**config.mk**
```make
export PLATFORM = asap7
export DESIGN_NAME = afc_ctrl
export DESIGN_NICKNAME = d
export VERILOG_FILES = /design/src/rtl/afc_ctrl.sv
export SDC_FILE = /design/constraint.sdc
export NUM_CORES = 1
export LEC_CHECK = 0
export BUFFER_PORTS_ARGS = -buffer_cell BUFx2_ASAP7_75t_R
export CORE_MARGIN = 1
export CORE_UTILIZATION = 46
export CORNER = TC
export CTS_CLUSTER_DIAMETER = 20
export DETAILED_ROUTE_END_ITERATION = 10
export PLACE_DENSITY = 0.71
export SYNTH_ARGS = -nofsm -noshare
export SYNTH_HDL_FRONTEND = slang
export SYNTH_SLANG_ARGS = --single-unit
```
**constraint.sdc**
```tcl
# times in ps, capacitances in fF
create_clock -name clk_in -period 1990 [get_ports clk_in]
set_input_delay 398 -clock clk_in [delete_from_list [all_inputs] [get_ports clk_in]]
set_output_delay 398 -clock clk_in [all_outputs]
set_load 5 [all_outputs]
```
**src/rtl/afc_ctrl.sv**
```systemverilog
// Automatic frequency control loop: counts sig_in edges per gate window and
// steers the LO tuning word through sweep (ACQ), correction (TRACK) and LOCK.
module afc_ctrl #(
  parameter int          GATE_CYC   = 250000,
  parameter logic [31:0] TARGET_CNT = 32'd10700,
  parameter logic [31:0] WIN_LO     = 32'd10600,
  parameter logic [31:0] WIN_HI     = 32'd10800,
  parameter logic [31:0] K_STEP     = 32'd8590,
  parameter logic [31:0] F_INIT     = 32'd324699527,
  parameter logic [31:0] SWEEP_STEP = 32'd2147484,
  parameter logic [31:0] SWEEP_SPAN = 32'd21474836,
  parameter logic [31:0] LOCK_TOL   = 32'd2,
  parameter int          LOCK_N     = 4
) (
  input  logic        clk_in,
  input  logic        rst_n,
  input  logic        enable,
  input  logic        sig_in,
  output logic [31:0] lo_fre,
  output logic [31:0] meas_cnt,
  output logic        meas_valid,
  output logic        locked,
  output logic [1:0]  state
);
  localparam int GW  = (GATE_CYC > 1) ? $clog2(GATE_CYC) : 1;
  localparam int GDW = $clog2(LOCK_N + 1);
  localparam logic [31:0] SW_MAX = F_INIT + SWEEP_SPAN;
  localparam logic [31:0] SW_MIN = F_INIT - SWEEP_SPAN;

  typedef enum logic [1:0] {IDLE = 2'd0, ACQ = 2'd1, TRACK = 2'd2, LOCK = 2'd3} state_t;

  state_t           st, st_nxt;
  logic [2:0]       sync;
  logic [1:0]       prime;
  logic [GW-1:0]    gate;
  logic [31:0]      edge_cnt, cnt_inc;
  logic [GDW-1:0]   good, good_nxt;
  logic [31:0]      lo_nxt, sweep, corr;
  logic signed [31:0] err;
  logic             strobe, run, close, in_win, in_tol;

  assign state  = st;
  assign locked = (st == LOCK);

  // Strobe is suppressed until the synchronizer has shifted out its reset zeros.
  assign strobe  = sync[1] & ~sync[2] & (prime == 2'd3);
  assign run     = enable && (st != IDLE);
  assign close   = run && (gate == GW'(GATE_CYC - 1));
  assign cnt_inc = (strobe && edge_cnt != 32'hFFFF_FFFF) ? edge_cnt + 32'd1 : edge_cnt;

  assign err    = $signed(meas_cnt - TARGET_CNT);
  assign corr   = 32'(err * $signed(K_STEP));
  assign in_win = (meas_cnt >= WIN_LO) && (meas_cnt <= WIN_HI);
  assign in_tol = (err <= $signed(LOCK_TOL)) && (err >= -$signed(LOCK_TOL));
  assign sweep  = lo_fre + SWEEP_STEP;

  always_ff @(posedge clk_in or negedge rst_n) begin
    if (!rst_n) begin
      sync  <= '0;
      prime <= '0;
    end else begin
      sync <= {sync[1:0], sig_in};
      if (prime != 2'd3) prime <= prime + 2'd1;
    end
  end

  always_ff @(posedge clk_in or negedge rst_n) begin
    if (!rst_n) begin
      gate       <= '0;
      edge_cnt   <= '0;
      meas_cnt   <= '0;
      meas_valid <= 1'b0;
    end else begin
      meas_valid <= close;
      if (!run) begin
        gate     <= '0;
        edge_cnt <= '0;
      end else if (close) begin
        gate     <= '0;
        edge_cnt <= '0;
        meas_cnt <= cnt_inc;
      end else begin
        gate     <= gate + GW'(1);
        edge_cnt <= cnt_inc;
      end
    end
  end

  always_ff @(posedge clk_in or negedge rst_n) begin
    if (!rst_n) begin
      st     <= IDLE;
      lo_fre <= F_INIT;
      good   <= '0;
    end else begin
      st     <= st_nxt;
      lo_fre <= lo_nxt;
      good   <= good_nxt;
    end
  end

  always_comb begin
    st_nxt   = st;
    lo_nxt   = lo_fre;
    good_nxt = good;
    if (!enable) begin
      st_nxt   = IDLE;
      lo_nxt   = F_INIT;
      good_nxt = '0;
    end else begin
      case (st)
        IDLE: begin
          st_nxt   = ACQ;
          lo_nxt   = F_INIT;
          good_nxt = '0;
        end
        ACQ: if (meas_valid) begin
          if (in_win) st_nxt = TRACK;
          else        lo_nxt = (sweep > SW_MAX) ? SW_MIN : sweep;
        end
        TRACK: if (meas_valid) begin
          if (in_win) begin
            lo_nxt = lo_fre + corr;
            if (in_tol) begin
              good_nxt = good + GDW'(1);
              if (good + GDW'(1) >= GDW'(LOCK_N)) st_nxt = LOCK;
            end else begin
              good_nxt = '0;
            end
          end else begin
            st_nxt   = ACQ;
            lo_nxt   = F_INIT;
            good_nxt = '0;
          end
        end
        LOCK: if (meas_valid) begin
          if (in_win) begin
            lo_nxt = lo_fre + corr;
            if (!in_tol) begin
              st_nxt   = TRACK;
              good_nxt = '0;
            end
          end else begin
            st_nxt   = ACQ;
            lo_nxt   = F_INIT;
            good_nxt = '0;
          end
        end
        default: st_nxt = IDLE;
      endcase
    end
  end
endmodule

```
**asap7_excerpts/config.mk**
```make
# Excerpt of asap7/config.mk
# A value set with ?= is a default, which the design's own settings replace.
export DONT_USE_CELLS          = *x1p*_ASAP7* *xp*_ASAP7*
export DONT_USE_CELLS          += SDF* ICG*
export MIN_ROUTING_LAYER       ?= M2
export MIN_CLK_ROUTING_LAYER   ?= M4
export MAX_ROUTING_LAYER       ?= M7
```
**asap7_excerpts/tech.lef**
```lef
# Excerpt of asap7/lef/asap7_tech_1x_201209.lef
LAYER M2
  TYPE ROUTING ;
  DIRECTION HORIZONTAL ;
  WIDTH 0.018 ;
  PITCH 0.045 0.036 ;
END M2
LAYER M3
  TYPE ROUTING ;
  DIRECTION VERTICAL ;
  PITCH 0.036 ;
  WIDTH 0.018 ;
END M3
LAYER M4
  TYPE ROUTING ;
  DIRECTION HORIZONTAL ;
  PITCH 0.048 ;
  WIDTH 0.024 ;
END M4
LAYER M5
  TYPE ROUTING ;
  DIRECTION VERTICAL ;
  PITCH 0.048 ;
  WIDTH 0.024 ;
END M5
LAYER M6
  TYPE ROUTING ;
  DIRECTION HORIZONTAL ;
  PITCH 0.064 ;
  WIDTH 0.032 ;
END M6
LAYER M7
  TYPE ROUTING ;
  DIRECTION VERTICAL ;
  PITCH 0.064 ;
  WIDTH 0.032 ;
  TYPE ROUTING ;
  DIRECTION VERTICAL ;
END M7
# Excerpt of asap7/lef/asap7sc7p5t_28_R_1x_220121a.lef
SITE asap7sc7p5t
  CLASS CORE ;
  SIZE 0.054 BY 0.270 ;
END asap7sc7p5t
```
**asap7_excerpts/setRC.tcl**
```tcl
# Excerpt of asap7/setRC.tcl
# kohm/um and fF/um, for estimates until the routed wires are extracted.
set_layer_rc -layer M2 -resistance 4.62311E-02 -capacitance 1.84542E-01
set_layer_rc -layer M3 -resistance 3.63251E-02 -capacitance 1.53955E-01
set_layer_rc -layer M4 -resistance 2.03083E-02 -capacitance 1.89434E-01
set_layer_rc -layer M5 -resistance 1.93005E-02 -capacitance 1.71593E-01
set_layer_rc -layer M6 -resistance 1.18619E-02 -capacitance 1.76146E-01
set_layer_rc -layer M7 -resistance 1.25311E-02 -capacitance 1.47030E-01
set_wire_rc -signal -resistance 3.23151E-02 -capacitance 1.73323E-01
set_wire_rc -clock -resistance 5.13971E-02 -capacitance 1.44549E-01
```
**asap7_excerpts/cells.lib**
```liberty
/* An excerpt, not the whole library; the values are those that the flow read. Cells: for some kinds
   of gate, the type with the most instances after synthesis of run 1. Some cells of the worst setup
   path after synthesis of run 1 are included. Delay tables are given for some arcs of that path.
   The other tables are samples, cut to their first index points. Units and nominal conditions, the
   same in each file, are given once. Everything else is left out. */
/* asap7/lib/NLDM/asap7sc7p5t_AO_RVT_TT_nldm_211120.lib.gz */
library (asap7sc7p5t_AO_RVT_TT_nldm_211120) {
  delay_model : table_lookup;
  capacitive_load_unit (1,ff);
  leakage_power_unit : "1pW";
  time_unit : "1ps";
  voltage_unit : "1V";
  nom_temperature : 25;
  nom_voltage : 0.7;
  operating_conditions (PVT_0P7V_25C) {
    process : 1;
    temperature : 25;
    voltage : 0.7;
  }
  lu_table_template (delay_template_7x7_x1) {
    variable_1 : input_net_transition;
    variable_2 : total_output_net_capacitance;
  }
  cell (AO21x2_ASAP7_75t_R) {
    area : 0.10206;
    pin (Y) {
      direction : output;
      function : "(A1 * A2) + (B)";
      max_capacitance : 92.16;
      timing () {
        related_pin : "A2";
        timing_sense : positive_unate;
        timing_type : combinational;
        cell_rise (delay_template_7x7_x1) {
          index_1 ("5, 10, 20, 40, 80, 160, 320");
          index_2 ("1.44, 2.88, 5.76, 11.52, 23.04, 46.08, 92.16");
          values ( \
            "20.2713, 23.9387, 30.2873, 42.0442, 64.9979, 110.64, 201.798", \
            "21.8529, 25.5125, 31.8689, 43.641, 66.5521, 112.191, 203.358", \
            "24.8748, 28.5894, 34.9262, 46.6933, 69.65, 115.296, 206.463", \
            "30.2295, 33.9394, 40.3208, 52.0807, 75.034, 120.829, 212.002", \
            "37.2741, 41.0506, 47.4901, 59.4096, 82.4979, 128.209, 219.327", \
            "46.685, 50.6891, 57.2501, 69.0967, 92.1666, 138.123, 229.31", \
            "58.9256, 63.477, 70.4115, 82.3776, 105.074, 150.997, 242.521" \
          );
        }
      }
    }
    pin (A1) {
      direction : input;
      capacitance : 0.556339;
    }
    pin (A2) {
      direction : input;
      capacitance : 0.5718;
    }
    pin (B) {
      direction : input;
      capacitance : 0.572446;
    }
  }
}
/* asap7/lib/NLDM/asap7sc7p5t_INVBUF_RVT_TT_nldm_220122.lib.gz */
library (asap7sc7p5t_INVBUF_RVT_TT_nldm_211120) {
  lu_table_template (delay_template_7x7_x1) {
    variable_1 : input_net_transition;
    variable_2 : total_output_net_capacitance;
  }
  cell (INVx1_ASAP7_75t_R) {
    area : 0.04374;
    leakage_power () {
      value : 51.1588;
    }
    pin (Y) {
      direction : output;
      function : "!A";
      max_capacitance : 46.08;
    }
    pin (A) {
      direction : input;
      capacitance : 0.619928;
    }
  }
  cell (INVx2_ASAP7_75t_R) {
    area : 0.05832;
    pin (Y) {
      direction : output;
      function : "!A";
      max_capacitance : 92.16;
      timing () {
        related_pin : "A";
        timing_sense : negative_unate;
        timing_type : combinational;
        cell_rise (delay_template_7x7_x1) {
          index_1 ("5, 10, 20, 40, 80, 160, 320");
          index_2 ("1.44, 2.88, 5.76, 11.52, 23.04, 46.08, 92.16");
          values ( \
            "6.49347, 9.41474, 15.2047, 26.5584, 49.3146, 94.8683, 185.85", \
            "8.27935, 11.1874, 16.9408, 28.3718, 51.0889, 96.5722, 187.521", \
            "11.0707, 14.8192, 20.7805, 32.1129, 54.7735, 100.292, 191.147", \
            "14.8689, 20.0835, 27.8112, 39.6002, 62.1793, 107.58, 198.812", \
            "20.0249, 27.2426, 38.1003, 53.869, 77.4781, 122.866, 213.88", \
            "27.0267, 36.9854, 52.263, 74.0819, 105.708, 153.744, 243.782", \
            "36.7686, 50.5268, 71.2707, 101.886, 145.512, 209.626, 305.512" \
          );
        }
      }
    }
    pin (A) {
      direction : input;
      capacitance : 1.19281;
    }
  }
}
/* asap7/lib/NLDM/asap7sc7p5t_SEQ_RVT_TT_nldm_220123.lib */
library (asap7sc7p5t_SEQ_RVT_TT_nldm_220123) {
  power_lut_template (passive_power_template_7x1) {
    variable_1 : input_transition_time;
  }
  cell (DFFASRHQNx1_ASAP7_75t_R) {
    area : 0.37908;
    leakage_power () {
      value : 288.555;
    }
    pin (QN) {
      direction : output;
      function : "IQN";
      max_capacitance : 46.08;
    }
    pin (CLK) {
      direction : input;
      capacitance : 0.462899;
      internal_power () {
        when : "(!D * !RESETN * !SETN * !QN)";
        rise_power (passive_power_template_7x1) {
          index_1 ("5, 10, 20");
          values ( \
            "0.267014, 0.264108, 0.259228" \
          );
        }
      }
    }
    pin (D) {
      direction : input;
      capacitance : 0.561679;
    }
    pin (RESETN) {
      direction : input;
      capacitance : 0.73979;
    }
    pin (SETN) {
      direction : input;
      capacitance : 1.07945;
    }
    ff (IQN,IQNN) {
      clear : "!SETN";
      clocked_on : "CLK";
      next_state : "!D";
      preset : "!RESETN";
    }
  }
}
/* asap7/lib/NLDM/asap7sc7p5t_SIMPLE_RVT_TT_nldm_211120.lib.gz */
library (asap7sc7p5t_SIMPLE_RVT_TT_nldm_211120) {
  lu_table_template (delay_template_7x7_x1) {
    variable_1 : input_net_transition;
    variable_2 : total_output_net_capacitance;
  }
  power_lut_template (power_template_7x7_x1) {
    variable_1 : input_transition_time;
    variable_2 : total_output_net_capacitance;
  }
  cell (AND5x2_ASAP7_75t_R) {
    area : 0.2916;
    pin (Y) {
      direction : output;
      function : "(A * B * C * D * E)";
      max_capacitance : 368.64;
      timing () {
        related_pin : "E";
        timing_sense : positive_unate;
        timing_type : combinational;
        cell_rise (delay_template_7x7_x1) {
          index_1 ("5, 10, 20, 40, 80, 160, 320");
          index_2 ("5.76, 11.52, 23.04, 46.08, 92.16, 184.32, 368.64");
          values ( \
            "49.6507, 62.7399, 86.5214, 132.417, 223.635, 405.928, 770.311", \
            "50.8171, 63.9418, 87.6989, 133.59, 224.82, 407.121, 771.498", \
            "52.7088, 65.8344, 89.598, 135.497, 226.704, 409.009, 773.393", \
            "55.7327, 68.8504, 92.6101, 138.512, 229.746, 412.02, 776.404", \
            "60.1443, 73.3997, 97.2791, 143.204, 234.438, 416.721, 781.101", \
            "66.0025, 79.4502, 103.484, 149.594, 240.946, 423.158, 787.526", \
            "72.7798, 86.6897, 111.044, 157.17, 248.643, 431.323, 795.487" \
          );
        }
      }
    }
    pin (A) {
      direction : input;
      capacitance : 0.997415;
    }
    pin (B) {
      direction : input;
      capacitance : 0.948971;
    }
    pin (C) {
      direction : input;
      capacitance : 0.977818;
    }
    pin (D) {
      direction : input;
      capacitance : 0.947618;
    }
    pin (E) {
      direction : input;
      capacitance : 0.934934;
    }
  }
  cell (XNOR2x2_ASAP7_75t_R) {
    area : 0.16038;
    leakage_power () {
      value : 236.537;
    }
    pin (Y) {
      direction : output;
      function : "(A * B) + (!A * !B)";
      max_capacitance : 92.16;
      internal_power () {
        related_pin : "B";
        when : "!A";
        rise_power (power_template_7x7_x1) {
          index_1 ("5, 10");
          index_2 ("1.44, 2.88, 5.76");
          values ( \
            "0.489691, 0.497529, 0.505231", \
            "0.485732, 0.493245, 0.500665" \
          );
        }
      }
    }
    pin (A) {
      direction : input;
      capacitance : 0.972655;
    }
    pin (B) {
      direction : input;
      capacitance : 0.940348;
    }
  }
}
```
After elaboration in Yosys (flattened, before gate mapping)
Cells that the tools add are included.
{"block": "classes", "magnitude_cmp": 6, "n_bitwise": 3, "n_eq_ne": 17, "multipliers": 1, "reduce_logical": 12, "n_addsub": 7, "muxes": 31}
{"op": "$mux W32", "n": 9}
{"op": "$pmux W32 S3", "n": 1}
{"op": "$mux W18", "n": 2}
{"op": "$add A32 B1 Y32 const B", "n": 1}
{"op": "$add A32 B22 Y32 const B", "n": 1}
{"op": "$add A32 B32 Y32", "n": 1}
{"op": "$ge A32 B14 Y1 const B", "n": 1}
{"op": "$ge A32 B2 Y1 const B", "n": 1}
{"op": "$gt A32 B29 Y1 const B", "n": 1}
{"op": "$le A32 B14 Y1 const B", "n": 1}
{"op": "$le A32 B3 Y1 const B", "n": 1}
{"op": "$mul A32 B14 Y31 const B", "n": 1}
{"op": "$ne A32 B32 Y1 const B", "n": 1}
{"op": "$sub A32 B14 Y32 const B", "n": 1}
{"op": "$mux W3", "n": 7}
{"op": "$mux W2", "n": 10}
{"op": "$add A18 B1 Y18 const B", "n": 1}
{"op": "$eq A18 B18 Y1 const B", "n": 1}
{"op": "$ne A3 B3 Y1 const B", "n": 5}
{"op": "$ne A4 B4 Y1 const B", "n": 3}
{"op": "$pmux W3 S3", "n": 1}
{"op": "$pmux W2 S4", "n": 1}
{"op": "$reduce_and A7 Y1", "n": 1}
{"op": "$eq A2 B2 Y1 const B", "n": 3}
{"op": "other kinds (16)", "n": 21}
{"block": "word_totals", "output_inout_bits": 68, "reg_bits": 125, "elab_cells": 86}

Logic depth before layout (Yosys ltp)
Gate-level depths: netlist of run 1.
{"block": "logic_depth", "word_depth": 8, "mapped_depth": 37}

Least setup slack after synthesis of run 1
No wires, ideal clock.
{"block": "synth_timing", "path_kind": "reg-to-reg", "startpoint": "reg meas_cnt[5]", "endpoint": "reg lo_fre[31]", "setup_time_ps": 21.6, "n_path_buf": 2, "required_ps": 1968.4, "t_arrival_ps": 1244.8, "setup_slack_ps": 723.6, "synth_period_minus_slack_ps": 1266.4, "stages_incl_launch_ff": 37, "cell_sequence": "DFFASRHQNx1 -> BUFx6f -> OA211x2 -> BUFx6f -> OA31x2 -> AO21x2 -> AND5x2 -> XNOR2x2 -> INVx2 -> XNOR2x2 -> FAx1 -> INVx1 -> FAx1 -> INVx1 -> FAx1 -> FAx1 -> AO22x1 -> AND2x2 -> MAJx2 -> MAJx2 -> AO21x1 -> AO32x1 -> OA211x2 -> MAJx2 -> MAJx2 -> FAx1 -> XNOR2x2 -> XNOR2x2 -> XNOR2x2 -> XNOR2x2 -> XNOR2x2 -> XNOR2x1 -> XNOR2x1 -> XNOR2x1 -> XNOR2x1 -> OR2x2 -> AO32x2"}
{"block": "synth_between", "elab_chain_cells": 7}
{"element": "start, declared", "line_no": "20", "source": "output logic [31:0] meas_cnt,"}
{"element": "start signal, assigned", "line_no": "81", "source": "meas_cnt <= cnt_inc;"}
{"element": "$sub A32 B14 Y32", "line_no": "51", "source": "assign err = $signed(meas_cnt - TARGET_CNT);"}
{"element": "$mul A32 B14 Y31", "line_no": "52", "source": "assign corr = 32'(err * $signed(K_STEP));"}
{"element": "$add A32 B32 Y32", "line_no": "122, 137"}
{"element": "$mux W32", "line_no": "121, 136"}
{"element": "$mux W32", "line_no": "135", "source": "LOCK: if (meas_valid) begin"}
{"element": "$pmux W32 S3", "line_no": "110", "source": "case (st)"}
{"element": "$mux W32", "line_no": "105", "source": "if (!enable) begin"}
{"element": "end signal, assigned", "line_no": "96", "source": "lo_fre <= lo_nxt;"}
{"element": "end, declared", "line_no": "19", "source": "output logic [31:0] lo_fre,"}
Several ways; a longest one is shown, not always the timed one. The select of a mux whose other input is x is not followed.
A chain may end at the register's enable or synchronous reset.

Worst setup path after layout of run 1
{"block": "layout_timing", "startpoint": "reg meas_cnt[2]", "endpoint": "reg lo_fre[31]"}
Same word-level chain as after synthesis.

Use of the excerpt's cells after synthesis of run 1
{"lib_cell": "INVx1", "n": 194, "area_um2": 8.486}
{"lib_cell": "XNOR2x2", "n": 145, "area_um2": 23.255}
{"lib_cell": "DFFASRHQNx1", "n": 125, "area_um2": 47.385}
{"lib_cell": "AO21x2", "n": 2, "area_um2": 0.204}
{"lib_cell": "AND5x2", "n": 1, "area_um2": 0.292}
{"lib_cell": "INVx2", "n": 1, "area_um2": 0.058}
{"lib_cell": "other types (43)", "n": 1104, "area_um2": 121.743}
{"lib_cell": "all cells", "n": 1572, "area_um2": 201.423}

Slew, load and delay along the worst setup path after synthesis of run 1
No wires, ideal clock.
{"block": "synth_path_start", "path_kind": "reg-to-reg", "launch_clk_at_ps": 0.0}
{"lib_cell": "DFFASRHQNx1", "pins": "CLK->QN", "edge_in_out": "rise->rise", "input_transition_ps": 0.0, "fanout": 1, "output_load_fF": 1.20, "cell_delay_ps": 53.0, "t_out_ps": 53.0}
{"lib_cell": "BUFx6f", "pins": "A->Y", "edge_in_out": "rise->rise", "input_transition_ps": 23.9, "fanout": 8, "output_load_fF": 5.04, "cell_delay_ps": 22.5, "t_out_ps": 75.5}
{"lib_cell": "OA211x2", "pins": "C->Y", "edge_in_out": "rise->rise", "input_transition_ps": 12.1, "fanout": 1, "output_load_fF": 1.20, "cell_delay_ps": 28.0, "t_out_ps": 103.5}
{"lib_cell": "BUFx6f", "pins": "A->Y", "edge_in_out": "rise->rise", "input_transition_ps": 13.8, "fanout": 8, "output_load_fF": 5.80, "cell_delay_ps": 20.1, "t_out_ps": 123.7}
{"lib_cell": "OA31x2", "pins": "A2->Y", "edge_in_out": "rise->rise", "input_transition_ps": 12.9, "fanout": 5, "output_load_fF": 4.38, "cell_delay_ps": 35.7, "t_out_ps": 159.4}
{"lib_cell": "AO21x2", "pins": "A2->Y", "edge_in_out": "rise->rise", "input_transition_ps": 26.1, "fanout": 4, "output_load_fF": 3.03, "cell_delay_ps": 30.5, "t_out_ps": 189.9}
{"lib_cell": "AND5x2", "pins": "E->Y", "edge_in_out": "rise->rise", "input_transition_ps": 19.0, "fanout": 10, "output_load_fF": 6.83, "cell_delay_ps": 55.0, "t_out_ps": 244.9}
{"lib_cell": "XNOR2x2", "pins": "B->Y", "edge_in_out": "rise->fall", "input_transition_ps": 39.8, "fanout": 6, "output_load_fF": 4.24, "cell_delay_ps": 48.6, "t_out_ps": 293.4}
{"lib_cell": "INVx2", "pins": "A->Y", "edge_in_out": "fall->rise", "input_transition_ps": 21.3, "fanout": 7, "output_load_fF": 5.96, "cell_delay_ps": 21.6, "t_out_ps": 315.1}
{"lib_cell": "XNOR2x2", "pins": "A->Y", "edge_in_out": "rise->fall", "input_transition_ps": 29.6, "fanout": 1, "output_load_fF": 2.00, "cell_delay_ps": 42.2, "t_out_ps": 357.2}
{"lib_cell": "FAx1", "pins": "B->CON", "edge_in_out": "fall->rise", "input_transition_ps": 13.9, "fanout": 1, "output_load_fF": 0.62, "cell_delay_ps": 22.5, "t_out_ps": 379.7}
{"lib_cell": "FAx1", "pins": "CON->SN", "edge_in_out": "rise->fall", "input_transition_ps": 33.3, "fanout": 1, "output_load_fF": 0.62, "cell_delay_ps": 16.2, "t_out_ps": 395.9}
{"lib_cell": "(+15 left out)"}
{"lib_cell": "FAx1", "pins": "A->CON", "edge_in_out": "fall->rise", "input_transition_ps": 14.4, "fanout": 1, "output_load_fF": 0.97, "cell_delay_ps": 24.3, "t_out_ps": 934.2}
{"lib_cell": "XNOR2x2", "pins": "A->Y", "edge_in_out": "rise->fall", "input_transition_ps": 44.0, "fanout": 1, "output_load_fF": 0.97, "cell_delay_ps": 42.7, "t_out_ps": 976.8}
{"lib_cell": "XNOR2x2", "pins": "A->Y", "edge_in_out": "fall->fall", "input_transition_ps": 10.7, "fanout": 1, "output_load_fF": 0.97, "cell_delay_ps": 27.2, "t_out_ps": 1004.0}
{"lib_cell": "XNOR2x2", "pins": "A->Y", "edge_in_out": "fall->rise", "input_transition_ps": 10.4, "fanout": 1, "output_load_fF": 0.94, "cell_delay_ps": 29.2, "t_out_ps": 1033.3}
{"lib_cell": "XNOR2x2", "pins": "B->Y", "edge_in_out": "rise->fall", "input_transition_ps": 10.4, "fanout": 1, "output_load_fF": 0.84, "cell_delay_ps": 34.2, "t_out_ps": 1067.5}
{"lib_cell": "XNOR2x2", "pins": "B->Y", "edge_in_out": "fall->rise", "input_transition_ps": 10.0, "fanout": 1, "output_load_fF": 1.51, "cell_delay_ps": 29.9, "t_out_ps": 1097.4}
{"lib_cell": "XNOR2x1", "pins": "B->Y", "edge_in_out": "rise->rise", "input_transition_ps": 13.0, "fanout": 1, "output_load_fF": 1.49, "cell_delay_ps": 23.4, "t_out_ps": 1120.8}
{"lib_cell": "XNOR2x1", "pins": "A->Y", "edge_in_out": "rise->rise", "input_transition_ps": 22.0, "fanout": 1, "output_load_fF": 1.51, "cell_delay_ps": 26.3, "t_out_ps": 1147.1}
{"lib_cell": "XNOR2x1", "pins": "B->Y", "edge_in_out": "rise->rise", "input_transition_ps": 22.1, "fanout": 1, "output_load_fF": 1.51, "cell_delay_ps": 25.4, "t_out_ps": 1172.5}
{"lib_cell": "XNOR2x1", "pins": "B->Y", "edge_in_out": "rise->rise", "input_transition_ps": 22.3, "fanout": 2, "output_load_fF": 1.51, "cell_delay_ps": 25.5, "t_out_ps": 1198.0}
{"lib_cell": "OR2x2", "pins": "B->Y", "edge_in_out": "rise->rise", "input_transition_ps": 21.9, "fanout": 1, "output_load_fF": 0.42, "cell_delay_ps": 21.1, "t_out_ps": 1219.1}
{"lib_cell": "AO32x2", "pins": "A2->Y", "edge_in_out": "rise->rise", "input_transition_ps": 7.1, "fanout": 1, "output_load_fF": 0.56, "cell_delay_ps": 25.7, "t_out_ps": 1244.8}
{"block": "synth_path_end", "t_arrival_ps": 1244.8, "required_ps": 1968.4, "setup_slack_ps": 723.6}

==> reports/metrics.yaml, run 1 <==
synth:
  ys_ff_latch: 125
  syn_area_per_cell_um2: 0.128
  netlist_area_um2: 201
  synth.most_common_cell: "INVx1"
  synth_flop_cell: "DFFASRHQNx1"
  async_reset_ff_share_pct: 100
  yosysTopAreaCellShare_pct: 23.5
  synth_largest_area_cell: "DFFASRHQNx1"
  synthCells: 1572
  netlist_top_cells_area: "DFFASRHQNx1 24%, XNOR2x2 12%, FAx1 9.3%"
  yosys_warnings: 1
  ys_types: 49
  synth_common_cells: "194 x INVx1, 145 x XNOR2x2, 125 x DFFASRHQNx1"
  synth-seq-area-share_pct: 23.5
sta:
  fmax_mhz: 719
  skew_ps: 5.90
  slew_headroom_pct: 25.5
  setup_viol: 0
  final.setup.worst_slack_ps: 600
  slew_viol_final: 0
  worst_pin_slew_ps: 238
  rsz0062_at_grt: "false"
  fin_tns_setup_ps: 0
  hold-worst-slack_ps: 49.1
  fin_crit_sh_pct: 69.8
  hold_viol: 0
  period_minus_slack_ps: 1390
grt:
  m2_usage_pct: 23.1
  grt_pass1_vias: 12700
  m3_usage_pct: 19.4
  overflow: 0
  grt_max_degree: 66
  grt_pass1_wl_mm: 6.55
  grt.busiest_layer: "M2"
  grt_use_total_pct: 9.60
  gr-usage-m4_pct: 2.70
final_layout:
  final_cell_count_no_fill: 1886
  fin_area_um2: 217
  post-route-util_pct: 49.9
  num_antenna_cells: 0
  nets: 1816
  syn2layout_area_growth_pct: 7.57
  fillers: 2227
  drive_above_1_share_pct: 34.7
die:
  die_area_um2: 526
  io_pins: 72
  initial_core_util_pct: 46.4
  coreArea_um2: 434
  fp-row-count: 77
  die_h_um: 22.9
  die_x_um: 22.9
hold_path:
  hp-class: "reg -> reg"
  hold_start: "sync[1]"
  whs_path_depth: 1
  holdPathEnd: "sync[2]"
critical_path:
  path_class: "reg -> reg"
  slowest_delay_ps: 114
  worstReg2RegEnd: "lo_fre[31]"
  end_kind: "flop"
  r2r_cells: 34
  cpLargestDelayFamily: "adder cells"
  slowest_stage: "DFFASRHQNx1"
  cp_common_cell: "XNOR2x2"
  reg2reg_setup_slack_ps: 600
  cp_max_fo: 17
  cp_data_required_time_ps: 2070
  path_buf_inv: 3
  arrival_ps: 1470
  r2r-start: "meas_cnt[2]"
  start_kind: "flop"
power_and_ir_drop:
  p_total_mw: 0.212
  p_leak_nw: 211
  peakVddDrop_v: 0.000837
  power_density_nw_per_um2: 978
cts:
  clk_latency_ps: 89
  cts_resized: 0
  clk_pin_slew_ps: 15
  cts_root_buf: "BUFx4"
  h-tree-depth: 4
  cts_setup_buffers: 0
  cts_sinks: 125
  cts_tree: "built"
  numCtsBuffers: 17
  clk_path_buf_depth: 2
  cts-hold-fix-buffers: 0
run:
  cap_violations: 0
detailed_routing:
  wl_per_cell_um: 2.20
  drt-total-wl_mm: 4.15
  vias_per_cell: 7.54
  ant_nets: 0
  vias: 14200
  drc: 0
  first_pass_iters: 4
  dr.first_iter.drc_count: 359
placed_design:
  dp_hpwl_mm: 3.39
  portBuffers: 71
  dpl.cell_count: 1855
  place_ws_ps: 597
  placed_area_um2: 212
  place_congestion: 0.577
run_status:
  outcome: "finished, final reports clean"
==> area by class of cell <==
type | instances | area, um2 | share of cell area, %
multi-input combinational | 1182 | 140 | 64.7
tap | 154 | 4.49 | 2.07
timing repair buffer | 74 | 5.47 | 2.52
tie | 125 | 5.47 | 2.52
sequential | 125 | 47.4 | 21.9
inverter | 195 | 8.54 | 3.94
clock inverter | 11 | 1.24 | 0.572
clock buffer | 20 | 3.89 | 1.80
==> metal layers <==
metal | up-vias | routed length (um) | share of wire [%]
M1 | 5196 | - | -
M2 | 8073 | 1580 | 38
M3 | 875 | 2070 | 50
M4 | 74 | 440 | 11
M5 | 4 | 61 | 1.5
M6 | 0 | 5 | 0.12
M7 | - | 0 | 0
==> placed cells by master, fill, tap and decap left out, types with 16 or more instances in the layout <==
master	instances
FAx1	92
BUFx10	16
AO32x1	19
XOR2x2	57
AO21x1	109
OA211x2	23
AND4x1	16
NAND2x1	72
AOI21x1	26
INVx1	194
TIEHIx1	125
OA21x2	46
AND2x2	124
BUFx2	70
OAI21x1	36
XNOR2x2	145
MAJx2	25
DFFASRHQNx1	125
NOR2x1	95
AND3x1	71
OR3x1	57
OR2x2	51
OR4x1	19
==> state kept, by name, indices dropped and copies added, names as in the netlist <==
register	flops
edge_cnt	32
lo_fre	32
meas_cnt	32
gate	18
good	3
sync	3
prime	2
state	2
meas_valid	1
==> cell families (layout without fill, tap and decap cells) <==
group | count (synthesis) | in the layout | synth area share (%)
AO/OA/AOI/OAI | 316 | 316 | 17.5
XOR/XNOR | 207 | 207 | 16.5
adder cells (fa/ha/maj) | 117 | 117 | 11.0
buffers and inverters | 264 | 300 | 6.85
flip-flops | 125 | 125 | 23.5
other | 1 | 125 | 0.0217
AND/OR/NAND/NOR | 542 | 542 | 24.6
==> worst max-delay path by stage <==
stage	startpoint	endpoint	slack, ps	cells past startpoint
global route	meas_cnt[2]	lo_fre[31]	560	34
floorplan	meas_cnt[5]	lo_fre[31]	724	36
global placement	meas_cnt[2]	lo_fre[31]	614	34
detailed placement	meas_cnt[2]	lo_fre[31]	597	34
CTS	meas_cnt[2]	lo_fre[31]	597	34
finish	meas_cnt[2]	lo_fre[31]	600	34
==> power by group <==
group | switching [mW] | internal, mW | total [mW]
combinational | 0.0382 | 0.0326 | 0.0710
clock | 0.0338 | 0.0431 | 0.0769
sequential | 0.00738 | 0.0567 | 0.0641
total | 0.0794 | 0.132 | 0.212
==> worst register-to-register path: cells and delay by family (launching register included) <==
kind            cells  stage delay (ps)
buf+inv             3               66
flops               1              114
simple gates        3              107
compound gates      8              329
fa+ha+maj           9              395
xor+xnor           11              370
(Power assumes the default switching activity.)
==> inputs of run 2 (changes only) <==
==> constraint.sdc (replaced) <==
# times in ps, capacitances in fF
create_clock -name clk_in -period 1330 [get_ports clk_in]
set_input_delay 266 -clock clk_in [delete_from_list [all_inputs] [get_ports clk_in]]
set_output_delay 266 -clock clk_in [all_outputs]
set_load 5 [all_outputs]
==> run 2 against run 1 <==
  * Critical path depth is the same
  * Clock-buffer cell count rose by 4
  * Global-route usage about the same
  * Worst setup slack worse by 560 ps
  * Routed wire length increased by 0.82%
  * Clock power grew 55%
  * Clock skew is 4.9 ps higher
  * Die area unchanged
==> reports/metrics.yaml, run 2 (synthesis results as in run 1) <==
run_status:
  outcome: "finished, final reports clean"
detailed_routing:
  ant_nets: 0
  dr_wl_m3_mm: 2.10
  vias: 14400
  wl_m2_mm: 1.60
  dr.first_iter.drc_count: 361
  first_pass_iters: 4
  drc: 0
  wl_per_cell_um: 2.19
  vias_per_cell: 7.54
  wl_m4_um: 420
  drt-total-wl_mm: 4.19
grt:
  grt_use_total_pct: 9.64
  overflow: 0
  grt_pass1_vias: 12900
  grt_max_degree: 101
  grt_pass1_wl_mm: 6.60
sta:
  skew_ps: 10.8
  setup_viol: 0
  slew_headroom_pct: 10.4
  fin_tns_setup_ps: 0
  worst_pin_slew_ps: 287
  hold_viol: 0
  fin_crit_sh_pct: 96.9
  rsz0062_at_grt: "false"
  period_minus_slack_ps: 1289
  fmax_mhz: 776
  hold-worst-slack_ps: 46.5
  slew_viol_final: 0
final_layout:
  final_common_cell: "INVx1"
  num_antenna_cells: 0
  nets: 1840
  reg_top3: "edge_cnt x32, lo_fre x32, meas_cnt x32"
  drive_above_1_share_pct: 35.6
  syn2layout_area_growth_pct: 8.64
  mostFrequentLayoutCells: "193 x INVx1, 145 x XNOR2x2, 125 x DFFASRHQNx1, 125 x TIEHIx1, 124 x AND2x2"
critical_path:
  cp_max_fo: 8
  path_class: "reg -> reg"
  slowest_stage: "FAx1"
  start_kind: "flop"
  cp_data_required_time_ps: 1410
  end_kind: "flop"
  arrival_ps: 1369
  slowest_delay_ps: 115
  cp_common_cell: "XNOR2x2"
  r2r_cells: 34
cts:
  cts_sinks: 125
  clk_pin_slew_ps: 15
  clk_latency_ps: 92
  cts-hold-fix-buffers: 0
  cts_tree: "built"
  clk_path_buf_depth: 2
  numCtsBuffers: 17
  h-tree-depth: 4
  cts_root_buf: "BUFx4"
power_and_ir_drop:
  p_leak_nw: 216
  power_density_nw_per_um2: 1470
  p_total_mw: 0.321
  peakVddDrop_v: 0.00165
placed_design:
  dp_hpwl_mm: 3.37
  portBuffers: 71
  place_congestion: 0.582
die:
  coreArea_um2: 434
  io_pins: 72
  die_x_um: 22.9
  die_h_um: 22.9
  fp-row-count: 77
  die_area_um2: 526
  initial_core_util_pct: 46.4
hold_path:
  whs_path_depth: 1
  hp-class: "reg -> reg"
run:
  cap_violations: 0
run 2: what timing repair did:
action	CTS	global route
endpoints found under the hold margin	0	0
gates resized for setup	0	1
setup buffers	0	12
endpoints found under the setup margin	0	1
run 2: power by group:
| group | leakage [nW] | switching, mW | total [mW] | internal, mW |
|---|---|---|---|---|
| sequential | 21.0 | 0.0111 | 0.0960 | 0.0849 |
| combinational | 188 | 0.0572 | 0.106 | 0.0488 |
| clock | 7.31 | 0.0478 | 0.119 | 0.0710 |
run 2: layer usage:
metal / global-route usage, % / up-vias / part of all wire, %
M7: 0 / - / 0
M6: 0 / 0 / 0
M5: 1.81 / 0 / 1.7
M4: 2.30 / 68 / 10
M3: 19.3 / 850 / 50
M2: 23.6 / 8237 / 38
M1: - / 5244 / -
run 2: cell type report:
cell class | count | area, um2
fillers | 2229 | 216
multi-input cells | 1182 | 140
flip-flops and latches | 125 | 47.4
inverters | 195 | 8.56
repair buffers | 98 | 7.63
tie cells | 125 | 5.47
well taps | 154 | 4.49
clock buffers | 24 | 4.48
clock inverters | 7 | 0.627
run 2: path summary, 6_finish.rpt:
kind,start,end,slack (ps)
setup / recovery,meas_cnt[5],lo_fre[31],41
hold / removal,sync[1],sync[2],47
setup reg to reg,meas_cnt[5],lo_fre[31],41
hold reg to reg,sync[1],sync[2],47
max in group asynchronous,rst_n,edge_cnt[25],984
min in group asynchronous,rst_n,lo_fre[30],187
run 2: per-stage QoR:
step | utilization [%] | area, um2 | setup slack [ps] | cells
after floorplan | - | 207 | 63.6 | 1696
after global placement | 48.9 | 213 | 27.2 | 1867
after detailed placement | 48.9 | 213 | 8.86 | 1867
after CTS | 50.1 | 218 | 8.56 | 1898
after global routing | 50.4 | 219 | 0.818 | 1910
final | 50.4 | 219 | 41.2 | 1910
run 2: worst max-delay path, delay by kind of cell, from the launching register on:
| family | cells | cell delay, ps |
|---|---|---|
| and+or+nand+nor | 5 | 150 |
| AOI/OAI and AO/OA | 10 | 358 |
| adders and majority gates | 6 | 291 |
| xor gates and xnor gates | 12 | 392 |
| DFF | 1 | 59 |
| buffers and inverters | 1 | 20 |
==> inputs of run 3 (changes only) <==
--- a/config.mk
+++ b/config.mk
@@ -5,6 +5,7 @@
 export SDC_FILE = /design/constraint.sdc
 export NUM_CORES = 1
 export LEC_CHECK = 0
+export ABC_AREA = 0
 export BUFFER_PORTS_ARGS = -buffer_cell BUFx2_ASAP7_75t_R
 export CORE_MARGIN = 1
 export CORE_UTILIZATION = 46
@@ -12,6 +13,7 @@
 export CTS_CLUSTER_DIAMETER = 20
 export DETAILED_ROUTE_END_ITERATION = 10
 export PLACE_DENSITY = 0.71
+export SLEW_MARGIN = 20
 export SYNTH_ARGS = -nofsm -noshare
 export SYNTH_HDL_FRONTEND = slang
 export SYNTH_SLANG_ARGS = --single-unit
==> constraint.sdc (replaced) <==
# times in ps, capacitances in fF
create_clock -name clk_in -period 1540 [get_ports clk_in]
set_input_delay 308 -clock clk_in [delete_from_list [all_inputs] [get_ports clk_in]]
set_output_delay 308 -clock clk_in [all_outputs]
set_load 5 [all_outputs]
==> run 3 against run 2 <==
  * Cell count decreased by 1.3%
  * Routed wire length decreased by 0.57%
  * Worst setup slack improved by 100 ps
  * Fmax decreased by 7.5%
  * Critical path type unchanged
  * Die area unchanged
==> reports/metrics.yaml, run 3 (synthesis results as in run 1) <==
sta:
  setup_viol: 0
  slew_viol_final: 0
  fin_tns_setup_ps: 0
  slew_headroom_pct: 26.1
  period_minus_slack_ps: 1394
  fmax_mhz: 717
  fin_crit_sh_pct: 90.5
  skew_ps: 14.8
  worst_pin_slew_ps: 236
  hold_viol: 0
  rsz0062_at_grt: "false"
power_and_ir_drop:
  peakVddDrop_v: 0.00111
  power_density_nw_per_um2: 1250
  p_leak_nw: 210
  p_total_mw: 0.271
grt:
  grt_max_degree: 68
  overflow: 0
  grt_pass1_wl_mm: 6.58
  grt_use_total_pct: 9.62
  grt_pass1_vias: 12800
die:
  fp-row-count: 77
  io_pins: 72
  die_h_um: 22.9
  initial_core_util_pct: 46.4
  coreArea_um2: 434
  die_area_um2: 526
  die_x_um: 22.9
run_status:
  outcome: "finished, final reports clean"
final_layout:
  num_antenna_cells: 0
  syn2layout_area_growth_pct: 7.40
  post-route-util_pct: 49.8
  reg_top3: "edge_cnt x32, lo_fre x32, meas_cnt x32"
  mostFrequentLayoutCells: "194 x INVx1, 145 x XNOR2x2, 125 x DFFASRHQNx1, 125 x TIEHIx1, 124 x AND2x2"
  final_cell_count_no_fill: 1885
  drive_above_1_share_pct: 34.7
  nets: 1817
  final_common_cell: "INVx1"
critical_path:
  cp_common_cell: "XNOR2x2"
  arrival_ps: 1474
  slowest_stage: "FAx1"
  cp_max_fo: 14
  path_class: "reg -> reg"
  cp_data_required_time_ps: 1620
  start_kind: "flop"
  reg2reg_setup_slack_ps: 146
  end_kind: "flop"
  slowest_delay_ps: 114
hold_path:
  hp-class: "reg -> reg"
cts:
  clk_path_buf_depth: 2
  h-tree-depth: 4
  cts_root_buf: "BUFx4"
  cts_sinks: 125
  cts-hold-fix-buffers: 0
  cts_resized: 0
  cts_tree: "built"
  clk_latency_ps: 96
  numCtsBuffers: 17
  clk_pin_slew_ps: 15
  cts_setup_buffers: 0
detailed_routing:
  dr.first_iter.drc_count: 400
  wl_per_cell_um: 2.21
  ant_nets: 0
  vias_per_cell: 7.50
  first_pass_iters: 6
  drc: 0
  vias: 14100
  drt-total-wl_mm: 4.16
run:
  cap_violations: 0
placed_design:
  dpl.cell_count: 1856
  dp_hpwl_mm: 3.37
  place_congestion: 0.579
  portBuffers: 71
## run 3: cell count changes in the layout (fill, tap and decap cells not counted)
cell / previous run / this run
INVx4: 2 / 3
BUFx10: 19 / 17
INVx3: 2 / 4
INVx1: 193 / 194
INVx5: 3 / 1
BUFx2: 72 / 70
BUFx6f: 1 / 0
BUFx3: 26 / 4
INVx2: 2 / 1
INVx6: 0 / 1
## run 3: final timing paths
path,start,endpoint,depth (start not counted)
min reg2reg,sync[1],sync[2],1
max in group asynchronous,rst_n,meas_cnt[0],2
min in group asynchronous,rst_n,lo_fre[27],1
max reg2reg,meas_cnt[3],lo_fre[31],34
min,sync[1],sync[2],1
max,meas_cnt[3],lo_fre[31],34
## run 3: report_power, final
part	switching [mW]	leakage (nW)	internal, mW	total, mW
logic	0.0495	183	0.0421	0.0918
registers	0.00962	21.0	0.0733	0.0830
clock network	0.0413	6.71	0.0553	0.0965
total	0.100	210	0.171	0.271
## run 3: critical path: cells and delay by family (launching register included)
family | cells | cell delay [ps]
flip-flops | 1 | 109
AND/OR/NAND/NOR | 3 | 105
adder cells (fa/ha/maj) | 9 | 400
buffers and inverters | 3 | 66
AO/OA/AOI/OAI | 8 | 322
XOR/XNOR | 11 | 368
## run 3: cell type report
cell class                      count  area [um2]
Inverter                          195        8.54
Tie cell                          125        5.47
Tap cell                          154        4.49
Timing Repair Buffer               75        5.55
Multi-Input combinational cell   1182         140
Fill cell                        2314         218
Clock buffer                       20        3.92
Clock inverter                      9       0.773
Sequential cell                   125        47.4
## run 3: per-stage QoR
step | hold slack, ps | setup slack, ps | area, um2
floorplan | 46.6 | 274 | 207
global placement | 47.9 | 174 | 212
detailed placement | 48.6 | 148 | 212
CTS | 48.4 | 148 | 216
global route | 49.9 | 99.7 | 216
finish | 46.4 | 146 | 216
## run 3: layer usage
metal,global-route usage (%),vias to the layer above,wire (um)
M7,0,-,0
M6,0,0,0
M5,1.59,0,50
M4,2.20,52,414
M3,19.5,797,2110
M2,23.6,8083,1590
M1,-,5198,-
